<file path="src/rtl/ft601_rd_ctrl.sv">
`default_nettype none
`timescale 1ns/1ps
// +--------------------------------------------------------------------------+
// | ft601_rd_ctrl: FT601 245-mode read burst controller with FWFT receive FIFO |
// | Revision: 1.0                                                            |
// +--------------------------------------------------------------------------+
module ft601_rd_ctrl #(
  parameter int DEPTH  = 16,
  parameter int MARGIN = 4
) (
  input  logic                   rd_clk,
  input  logic                   rd_reset_n,
  input  logic                   ft_rxf_n,
  input  logic [31:0]            ft_data_in,
  input  logic [3:0]             ft_be_in,
  output logic                   ft_oe_n,
  output logic                   ft_rd_n,
  output logic [35:0]            out_data,
  output logic                   out_valid,
  input  logic                   out_ready,
  output logic [$clog2(DEPTH):0] level,
  output logic                   overrun,
  output logic                   busy
);

  localparam int c_AW = $clog2(DEPTH);
  localparam int c_LW = c_AW + 1;
  localparam logic [c_LW-1:0] c_FULL  = c_LW'(DEPTH);
  localparam logic [c_LW-1:0] c_LIMIT = c_LW'(DEPTH - MARGIN);

  typedef enum logic [1:0] {
    S_IDLE = 2'd0,
    S_TURN = 2'd1,
    S_READ = 2'd2,
    S_END  = 2'd3
  } state_t;

  state_t          r_state;
  logic            r_oe_n;
  logic            r_rd_n;
  logic            r_busy;
  logic            r_overrun;
  logic [35:0]     r_mem [DEPTH];
  logic [c_AW-1:0] r_wr_ptr;
  logic [c_AW-1:0] r_rd_ptr;
  logic [c_LW-1:0] r_level;

  logic            w_push;
  logic            w_pop;
  logic            w_full;
  logic            w_wr_en;
  logic [c_LW-1:0] w_level_next;
  logic            w_room_now;
  logic            w_room_next;

  // A word is on the bus only when our registered strobe is low and the FT601 still has data
  assign w_push       = ~r_rd_n & ~ft_rxf_n;
  assign w_pop        = out_valid & out_ready;
  assign w_full       = (r_level == c_FULL);
  assign w_wr_en      = w_push & (~w_full | w_pop);
  assign w_level_next = r_level + c_LW'(w_wr_en) - c_LW'(w_pop);
  assign w_room_now   = (r_level < c_LIMIT);
  assign w_room_next  = (w_level_next < c_LIMIT);

  assign out_valid = (r_level != '0);
  assign out_data  = out_valid ? r_mem[r_rd_ptr] : 36'h0;
  assign level     = r_level;
  assign overrun   = r_overrun;
  assign ft_oe_n   = r_oe_n;
  assign ft_rd_n   = r_rd_n;
  assign busy      = r_busy;

  // Storage is not reset; out_data is masked while the FIFO is empty
  always_ff @(posedge rd_clk) begin
    if (w_wr_en) begin
      r_mem[r_wr_ptr] <= {ft_be_in, ft_data_in};
    end
  end

  always_ff @(posedge rd_clk or negedge rd_reset_n) begin
    if (!rd_reset_n) begin
      r_wr_ptr  <= '0;
      r_rd_ptr  <= '0;
      r_level   <= '0;
      r_overrun <= 1'b0;
    end else begin
      if (w_wr_en) begin
        r_wr_ptr <= r_wr_ptr + c_AW'(1);
      end
      if (w_pop) begin
        r_rd_ptr <= r_rd_ptr + c_AW'(1);
      end
      r_level <= w_level_next;
      if (w_push && w_full && !w_pop) begin
        r_overrun <= 1'b1;
      end
    end
  end

  // Outputs are loaded with the values belonging to the state being entered
  always_ff @(posedge rd_clk or negedge rd_reset_n) begin
    if (!rd_reset_n) begin
      r_state <= S_IDLE;
      r_oe_n  <= 1'b1;
      r_rd_n  <= 1'b1;
      r_busy  <= 1'b0;
    end else begin
      case (r_state)
        S_IDLE: begin
          if (!ft_rxf_n && w_room_now) begin
            r_state <= S_TURN;
            r_oe_n  <= 1'b0;
            r_rd_n  <= 1'b1;
            r_busy  <= 1'b1;
          end
        end
        S_TURN: begin
          r_state <= S_READ;
          r_oe_n  <= 1'b0;
          r_rd_n  <= 1'b0;
          r_busy  <= 1'b1;
        end
        S_READ: begin
          if (!ft_rxf_n && w_room_next) begin
            r_state <= S_READ;
            r_oe_n  <= 1'b0;
            r_rd_n  <= 1'b0;
            r_busy  <= 1'b1;
          end else begin
            r_state <= S_END;
            r_oe_n  <= 1'b1;
            r_rd_n  <= 1'b1;
            r_busy  <= 1'b1;
          end
        end
        S_END: begin
          r_state <= S_IDLE;
          r_oe_n  <= 1'b1;
          r_rd_n  <= 1'b1;
          r_busy  <= 1'b0;
        end
        default: begin
          r_state <= S_IDLE;
          r_oe_n  <= 1'b1;
          r_rd_n  <= 1'b1;
          r_busy  <= 1'b0;
        end
      endcase
    end
  end

endmodule
`default_nettype wire
</file>
<file path="config.mk">
export PLATFORM = asap7
export DESIGN_NAME = ft601_rd_ctrl
export DESIGN_NICKNAME = d
export VERILOG_FILES = /design/src/rtl/ft601_rd_ctrl.sv
export SDC_FILE = /design/constraint.sdc
export NUM_CORES = 1
export LEC_CHECK = 0
export BUFFER_PORTS_ARGS = -buffer_cell BUFx2_ASAP7_75t_R
export CORE_MARGIN = 2
export CORE_UTILIZATION = 56
export CORNER = WC
export DETAILED_ROUTE_END_ITERATION = 16
export GPL_ROUTABILITY_DRIVEN = 1
export GPL_TIMING_DRIVEN = 1
export PLACE_DENSITY = 0.85
export SETUP_SLACK_MARGIN = 2.0
export SLEW_MARGIN = 20
export SYNTH_ARGS = -nofsm -noshare
export SYNTH_HDL_FRONTEND = slang
export SYNTH_SLANG_ARGS = --single-unit
</file>
<file path="constraint.sdc">
# times in ps, capacitances in fF
create_clock -name rd_clk -period 700 [get_ports rd_clk]
set_clock_uncertainty 20 [all_clocks]
set_input_delay 105 -clock rd_clk [delete_from_list [all_inputs] [get_ports rd_clk]]
set_output_delay 105 -clock rd_clk [all_outputs]
set_load 2 [all_outputs]
</file>
==> out/metrics.cfg, run 1 <==
[floorplanning]
coreArea_um2 = 717
fp.dieW_um = 30.9
io_pins = 86
die_area_um2 = 955
initial_core_util_pct = 56.5
std_cell_rows = 99
die_h_um = 30.9

[critical_path]
start_kind = flip-flop
critPathMaxStageDelay_ps = 89
path_class = reg -> out
slowest_stage = DFFASRHQNx1
end_kind = primary output
critPathMaxFanout = 62
cp_cell_sequence = BUFx6f > BUFx8 > NAND2x1 > OA211x2 > OR3x1 > AND3x1 > OA21x2 > BUFx2
worstPathRequired_ps = 575
crit_arrival_ps = 589

[routing]
dr_wl_m3_um = 4160
routed-wl-m4_um = 1170
vias = 27500
wl_m2_um = 3020
avgViaCountPerCell = 7.85
drtIter0Drc = 653
remaining_drc_errors = 0
dr.pass1.iters = 4
routedWlPerCell_um = 2.44
detail-route-antenna-nets = 0
routed_wirelength_um = 8550

[run]
maxCapViolCount = 0

[timing]
finalCritPeriodShare_pct = 102
fmax_ghz = 1.40
drv_slew = 0
worstMarginPinSlew_ps = 250
relSlewSlack_pct = 21.8
fin_tns_setup_ps = -171
period_minus_slack_ps = 714
setup_violations = 25
setup_ws_ps = -14.4
grt_setup_unrepaired = yes
hold_viol_final = 0

[power_and_ir_drop]
leakagePower_nw = 4610
ir_worst_vdd_mv = 3.92
power_density_nw_per_um2 = 10800

[clock_network]
clk_pin_slew_ps = 28
cts_buffers = 34
cts_sinks = 595
clock-root-buffer = BUFx8
cts_max_path_buffers = 3
htreeDepth = 2
clk-insertion-delay-late_ps = 132
cts_tree = built

[synth]
yosysTopAreaCell = DFFHQNx1
synth.distinct_cells = 38
synth_seq_cells = 595
synth_warnings = 1
syn-instance-count = 3248
synth_top_area_share_pct = 41.4
netlist_top_cells_area = DFFHQNx1 (41%), AO21x1 (12%), NOR2x1 (12%)
synth_area_um2 = 405
yosysSeqAreaShare_pct = 43.2
async_flop_share_pct = 3.19
syn_area_per_cell_um2 = 0.125
synth_ff_type = DFFHQNx1

[cells_and_area]
final_cell_mix = DFFHQNx1 (576), AO21x1 (568), NOR2x1 (545)
area_growth_pct = 6.10
nets = 3273
diodes = 0
n_fill_cell = 3495
drive_gt1_share_pct = 21.4
register_area_um2 = 175
layout_commonest_cell = DFFHQNx1
multi_input_area_um2 = 192

[place]
pre_cts_ws_ps = 65.9
port_buffers = 85
dp_hpwl_um = 4670
gp_congestion = 0.547

[grt]
grt_pass1_vias = 23600
grt_remaining_overflow = 0
grt_max_degree = 75
track_usage_pct = 9.74
grt_pass1_wl_um = 12400

[worst_hold_path]
hp-class = in -> reg

[run_status]
outcome = finished, violations left
violations = setup timing

==> state kept, by name, summed over array words and instances, names as in the netlist <==
register,cells
r_mem,576
level,5
r_rd_ptr,4
r_wr_ptr,4
r_state,2
busy,1
ft_oe_n,1
ft_rd_n,1
overrun,1
==> worst max-delay path, delay by kind of cell, from the launching register on <==
| family | cells | cell delay, ps |
|---|---|---|
| DFF | 1 | 88 |
| buffers and inverters | 3 | 134 |
| AOI/OAI and AO/OA | 2 | 100 |
| and+or+nand+nor | 3 | 97 |
==> where the power goes <==
group / leakage, nW / switching (mW) / internal [mW]
logic: 2420 / 0.953 / 1.28
clock network: 285 / 0.272 / 0.303
registers: 1910 / 0.293 / 1.53
total: 4610 / 1.52 / 3.11
==> path summary, 6_finish.rpt <==
path | slack [ps] | endpoint | start | cells after the start
worst min-delay path | 17 | r_mem[8][29] | ft_data_in[29] | 2
max in group asynchronous | 521 | r_rd_ptr[0] | rd_reset_n | 6
worst max register to register | 61 | r_state[0] | level[3] | 12
worst max-delay path | -14 | out_data[0] | r_rd_ptr[0] | 8
min in group asynchronous | 26 | ft_rd_n | rd_reset_n | 5
worst min register to register | 81 | r_mem[1][3] | r_mem[1][3] | 2
==> what timing repair did <==
| item | CTS | global route |
|---|---|---|
| setup buffers | 4 | 17 |
| endpoints found under the setup margin | 36 | 36 |
| hold endpoints to repair | 19 | 1 |
| pin swaps | 2 | 4 |
| resized for setup | 87 | 105 |
| cloned | 3 | 28 |
| hold buffers | 4 | 1 |
==> kinds of logic (layout without fill, tap and decap cells) <==
kind of cell | Yosys count | count (layout) | synth area share [%]
adders and majority gates | 1 | 1 | 0.0504
other | 1 | 19 | 0.0108
xor gates and xnor gates | 12 | 12 | 0.479
AOI/OAI and AO/OA | 951 | 951 | 23.0
buffers and inverters | 596 | 585 | 9.44
and+or+nand+nor | 1092 | 1092 | 23.8
DFF | 595 | 595 | 43.2
==> cells in the mapped netlist, types with 3 or more instances <==
cell type	number
BUFx2	194
OA21x2	75
OR3x1	146
AO21x1	568
XNOR2x2	9
INVx1	307
AND2x4	3
BUFx12f	4
AND4x2	4
DFFHQNx1	576
BUFx4f	6
AND4x1	4
AO21x2	11
BUFx6f	26
NOR2x1	545
AND2x2	4
AND3x1	81
DFFASRHQNx1	19
BUFx3	57
NAND2x1	295
OA211x2	291
==> routing by layer <==
layer  vias up  part of all wire [%]  global-route usage [%]
M1       10600                     -                       -
M2       14900                    35                    23.7
M3        1861                    49                    20.0
M4         159                    14                    2.09
M5           4                   2.3                    1.51
M6           0                 0.058                       0
M7           -                     0                       0
==> area by class of cell <==
class | count | area share (%)
Timing Repair inverter | 4 | 0.102
Clock inverter | 5 | 0.231
Timing Repair Buffer | 214 | 6.14
Multi-Input combinational cell | 2056 | 44.7
Tie cell | 19 | 0.193
Inverter | 308 | 3.19
Clock buffer | 54 | 3.02
Sequential cell | 595 | 40.7
Tap cell | 248 | 1.68
==> through the flow <==
step / std cells / utilization (%) / hold slack [ps] / total power [mW] / cell area [um^2]
2_1_floorplan: 3266 / - / 42.2 / 3.61 / 406
3_3_place_gp: 3388 / 56.1 / 79.8 / 3.83 / 403
3_5_place_dp: 3388 / 56.1 / 79.7 / 3.85 / 403
4_1_cts: 3458 / 58.6 / 0.403 / 4.47 / 420
5_1_grt: 3503 / 59.9 / 10.7 / 4.78 / 430
6_report: 3503 / 59.9 / 16.7 / 4.63 / 430
No activity file was read; power rests on OpenSTA's default activity.
==> run 2: changes to the inputs <==
- ABC_CLOCK_PERIOD_IN_PS: default -> 700
- MAX_ROUTING_LAYER: default -> M5
- RECOVER_POWER: default -> 100
==> run 2 against run 1 <==
Net effect: the run ends with slew limit, setup timing unresolved; largest cell class unchanged; non-clock buffer count is 44 higher; combinational power increased by 6%; power grew 3.1%; die area unchanged; register-to-register slack worse by 55 ps; worst hold slack got worse by 14 ps.
==> out/metrics.cfg, run 2 (synthesized netlist as in run 1, its figures left out) <==
[run_status]
outcome = finished, violations left
violations = slew limit, setup timing

[cells_and_area]
drive_gt1_share_pct = 22.1
finalNonFillerCells = 3542
diodes = 0
largest_register_ff_count = 576
regMostFlops = r_mem
layout_commonest_cell = DFFHQNx1
area_growth_pct = 7.91
nets = 3311
final_cell_mix = DFFHQNx1 (576), AO21x1 (568), NOR2x1 (545)

[critical_path]
path_class = reg -> out
critPathMaxFanout = 8
worstPathRequired_ps = 575
crit_arrival_ps = 601
critical-path-top-delay-family = buffers and inverters
critPathMostFrequentCell = BUFx12f
cp_num_buf_inv = 4
end_kind = primary output
slowest_stage = DFFASRHQNx1
cp_cell_sequence = BUFx10 > BUFx12f > BUFx12f > NAND2x2 > OA211x2 > OR3x1 > AND3x1 > OA21x2 > BUFx6f
start_kind = flip-flop
critPathMaxStageDelay_ps = 101

[timing]
setup_violations = 36
setup_ws_ps = -25.5
hold_viol_final = 0
relSlewSlack_pct = -34.6
holdWs_ps = 2.73
fmax_ghz = 1.38
finalCritPeriodShare_pct = 104
worstMarginPinSlew_ps = 431
drv_slew = 189
period_minus_slack_ps = 726
grt_setup_unrepaired = yes

[grt]
grt_pass1_vias = 24800
grt_remaining_overflow = 0
grt_max_degree = 75
track_usage_pct = 13.9
grt_pass1_wl_um = 13500

[routing]
drtIter0Drc = 819
remaining_drc_errors = 0
dr.pass1.iters = 4
routedWlPerCell_um = 2.50
detail-route-antenna-nets = 0
routed_wirelength_um = 8860
vias = 28000
avgViaCountPerCell = 7.91

[power_and_ir_drop]
p_int_mw = 3.22
leakagePower_nw = 4730
combPwrFrac_pct = 49.4
pwr-share-seq_pct = 38.2
clockPowerShare_pct = 12.4
power_density_nw_per_um2 = 10900
swShare_pct = 32.5
p_sw_mw = 1.55
ir_worst_vdd_mv = 3.95

[clock_network]
cts_max_path_buffers = 3
clock-root-buffer = BUFx8
htreeDepth = 1
cts_tree = built
cts_buffers = 31
clk-insertion-delay-late_ps = 150
clk_pin_slew_ps = 28
cts_sinks = 595

[floorplanning]
coreArea_um2 = 717
io_pins = 86
std_cell_rows = 99
initial_core_util_pct = 56.5
fp.dieW_um = 30.9
die_area_um2 = 955
die_h_um = 30.9

[place]
port_buffers = 85
dp_hpwl_um = 4740
dp.cells = 3385
gp_congestion = 0.598

[worst_hold_path]
hp-class = in -> reg

[run]
maxCapViolCount = 0

==> run 2: repair_timing <==
item / 4_1_cts / 5_1_grt
setup buffers: 14 / 0
hold buffers: 30 / 4
pin swaps: 21 / 32
cloned: 47 / 5
hold endpoints to repair: 309 / 5
resized for setup: 234 / 34
endpoints found under the setup margin: 36 / 36
==> run 2: final cells by class <==
type | instances | area [um^2]
Inverter | 308 | 13.6
Multi-Input combinational cell | 2056 | 192
Fill cell | 3441 | 280
Tap cell | 248 | 7.23
Timing Repair Buffer | 258 | 34.4
Timing Repair inverter | 1 | 0.0583
Sequential cell | 595 | 175
Clock inverter | 8 | 0.933
Tie cell | 19 | 0.831
Clock buffer | 49 | 13.2
==> run 2: final timing paths <==
path	to	cells after the start	startpoint	slack, ps
setup / recovery	out_data[15]	9	r_rd_ptr[0]	-26
hold / removal	r_mem[15][3]	2	ft_data_in[3]	3
setup reg to reg	r_mem[1][6]	8	level[4]	6
hold reg to reg	r_mem[1][3]	2	r_mem[1][3]	81
max in group asynchronous	ft_oe_n	4	rd_reset_n	552
min in group asynchronous	level[4]	4	rd_reset_n	21
==> run 2: power groups by stage <==
stage	sequential (mW)	clock, mW	combinational (mW)
final	1.83	0.592	2.36
after global routing	1.85	0.613	2.46
after CTS	1.82	0.590	2.30
after detailed placement	1.85	0	2.01
after global placement	1.84	0	1.98
after floorplan	1.82	0	1.79
==> run 2: worst register-to-register path, stage delays in order, from the launching register on <==
cell and delay, ps:
DFFASRHQNx1 118, NOR2x1 42, AOI211x1 33, BUFx2 65
AND3x1 100, AND2x2 144, BUFx6f 94, NOR2x1 31
AO21x1 35
==> run 2: per-stage QoR <==
step           setup TNS [ps]  util, %  setup slack (ps)  power, mW  cell area (um^2)
2_1_floorplan               0        -              2.62       3.61               406
3_3_place_gp                0     56.1              69.2       3.83               403
3_5_place_dp                0     56.1              59.5       3.85               403
4_1_cts                  -439     60.8             -21.6       4.72               436
5_1_grt                 -1532     61.0             -40.5       4.92               437
6_report                 -638     61.0             -25.5       4.78               437
==> run 2: metal layers <==
layer	routed length (um)	global-route usage [%]
M6	0	-
M4	1180	2.18
M2	3150	25.5
M3	4340	22.4
M5	194	1.41
M7	0	-
==> run 3: changes to the inputs <==
- ABC_AREA: default -> 1
==> run 3 against run 2 <==
Net effect: the flow finishes with violations (setup timing); clock power fell by 3.7%; wire length fell by 2.5%; utilization fell by 0.38 points; critical path type unchanged; clock-buffer cell count fell by 1; critical endpoint is now out_data[12].
==> out/metrics.cfg, run 3 <==
[cells_and_area]
nets = 2930
area_growth_pct = 6.86
fin_area_um2 = 409
regMostFlops = r_mem
drive_gt1_share_pct = 14.2
largest_register_ff_count = 576
diodes = 0
final_cell_mix = AO21x1 (842), NOR2x1 (593), DFFHQNx1 (576)
layout_commonest_cell = AO21x1
finalNonFillerCells = 3152

[place]
gp_congestion = 0.637
port_buffers = 85
dp_hpwl_um = 4740
pre_cts_ws_ps = 49.1
placed_cell_area_um2 = 384
dp.cells = 3020

[grt]
grt_pass1_wl_um = 13100
track_usage_pct = 14.4
grt_pass1_vias = 24100
grt_max_degree = 85
grt_remaining_overflow = 0

[worst_hold_path]
min_from = ft_data_in[13]
hp-class = in -> reg
hold-path-endpoint = r_mem[7][13]
hold_depth = 2

[synth]
synth_comb_area_leader = compound AO/OA/AOI/OAI gates
synth_seq_cells = 595
synth.distinct_cells = 27
netlist_top_cells_count = AO21x1 (842), NOR2x1 (591), DFFHQNx1 (576), BUFx2 (205), INVx1 (134)
synth_most_common_cell = AO21x1
synth_area_um2 = 382
syn_area_per_cell_um2 = 0.133
syn-instance-count = 2869
async_flop_share_pct = 3.19
synth_xor_area_share_pct = 0.336
netlist_top_cells_area = DFFHQNx1 (44%), AO21x1 (19%), NOR2x1 (14%)
yosysSeqAreaShare_pct = 45.8
synth_top_area_share_pct = 43.9
synth_compound_area_share_pct = 30.0
synthAdderAreaFrac_pct = 0.0534
yosysTopAreaCell = DFFHQNx1
synth_ff_type = DFFHQNx1
synth-simple-area-share_pct = 16.9
synth_warnings = 1

[critical_path]
reg2reg_from = level[1]
worstPathRequired_ps = 575
start_kind = flip-flop
rr_worst_depth = 9
r2r_end = r_mem[4][16]
crit_arrival_ps = 596
path_class = reg -> out
end_kind = primary output
critPathMaxFanout = 8
r2r_slack_ps = -5

[timing]
drv_slew = 0
fin_tns_setup_ps = -518
setup_ws_ps = -20.6
relSlewSlack_pct = 2.41
worstMarginPinSlew_ps = 312
fmax_ghz = 1.39
grt_setup_unrepaired = yes
hold_viol_final = 0
finalCritPeriodShare_pct = 103
setup_violations = 40
period_minus_slack_ps = 721

[power_and_ir_drop]
total_power_mw = 4.50
ir_worst_vdd_mv = 5.23
power_density_nw_per_um2 = 11000
leakagePower_nw = 4280

[floorplanning]
std_cell_rows = 96
io_pins = 86
die_area_um2 = 908
die_h_um = 30.1
initial_core_util_pct = 56.7
coreArea_um2 = 675
fp.dieW_um = 30.1

[routing]
dr.pass1.iters = 8
routedWlPerCell_um = 2.74
vias = 26500
remaining_drc_errors = 0
detail-route-antenna-nets = 0
drtIter0Drc = 859
avgViaCountPerCell = 8.42
routed_wirelength_um = 8640

[clock_network]
clock-root-buffer = BUFx8
cts_tree = built
clk-insertion-delay-late_ps = 150
cts_buffers = 31
cts_max_path_buffers = 3
cts_sinks = 595
clk_pin_slew_ps = 26
htreeDepth = 1

[run_status]
violations = setup timing
outcome = finished, violations left

[run]
maxCapViolCount = 0

run 3: cell types whose count changed after synthesis, sizes merged, moves of 61 or more:
cell	before	now
OA21	75	1
AND3	83	7
NAND2	296	12
AO221	0	72
OA211	291	90
AO21	579	842
NOR2	545	606
INV	308	137
AOI21	2	72
run 3: where the power goes:
part	internal [mW]	total [mW]	switching [mW]	leakage [nW]
Combinational	1.12	2.06	0.942	2120
Sequential	1.58	1.87	0.295	1880
Clock	0.303	0.570	0.267	281
Total	2.99	4.50	1.50	4280
run 3: timing repair:
item | in CTS | in global routing
setup buffers | 14 | 0
pin swaps | 32 | 24
hold endpoints to repair | 433 | 2
gates cloned | 21 | 4
setup endpoints to repair | 36 | 36
hold buffers | 36 | 2
resized for setup | 156 | 10
run 3: per-stage QoR:
step	hold slack [ps]	utilization (%)
detailed placement	82.6	57.0
global route	2.58	60.6
CTS	0.00459	60.6
global placement	79.5	56.9
floorplan	42.2	-
finish	7.03	60.6
run 3: area by class of cell:
cell class | instances | area (um^2)
inverters | 137 | 6.23
clock buffers | 48 | 12.7
fillers | 3036 | 266
clock inverters | 7 | 0.612
well taps | 241 | 7.03
repair inverters | 1 | 0.0583
flip-flops and latches | 595 | 175
tie cells | 19 | 0.831
repair buffers | 230 | 25.2
multi-input cells | 1874 | 181
run 3: kinds of logic after synthesis:
| family | after synthesis |
|---|---|
| AOI/OAI and AO/OA | 1136 |
| xor gates and xnor gates | 8 |
| DFF | 595 |
| adders and majority gates | 1 |
| and+or+nand+nor | 729 |
| buffers and inverters | 399 |
| other | 1 |
run 3: how the worst max path moves through the flow:
stage,slack [ps],end,from,cells past startpoint
3_3_place_gp,63,ft_rd_n,level[1],13
4_1_cts,-11,out_data[13],r_rd_ptr[0],8
6_report,-21,out_data[12],r_rd_ptr[0],8
5_1_grt,-37,out_data[23],r_rd_ptr[0],8
2_1_floorplan,75,ft_oe_n,level[2],13
3_5_place_dp,49,ft_rd_n,level[1],13
run 3: per-layer routing:
layer | track usage (%) | routed length, um | vias up
M1 | - | - | 9829
M2 | 25.9 | 2880 | 14400
M3 | 23.6 | 4290 | 2110
M4 | 2.07 | 1240 | 213
M5 | 1.67 | 228 | 0
M6 | - | 0 | 0
M7 | - | 0 | -
run 3: critical path, cell delays in order (launching register included):
cell	delay (ps)
DFFASRHQNx1	105
BUFx6f	48
BUFx12f	38
BUFx12f	29
OR3x1	41
OA211x2	54
AO221x1	50
AOI21x1	30
BUFx3	44
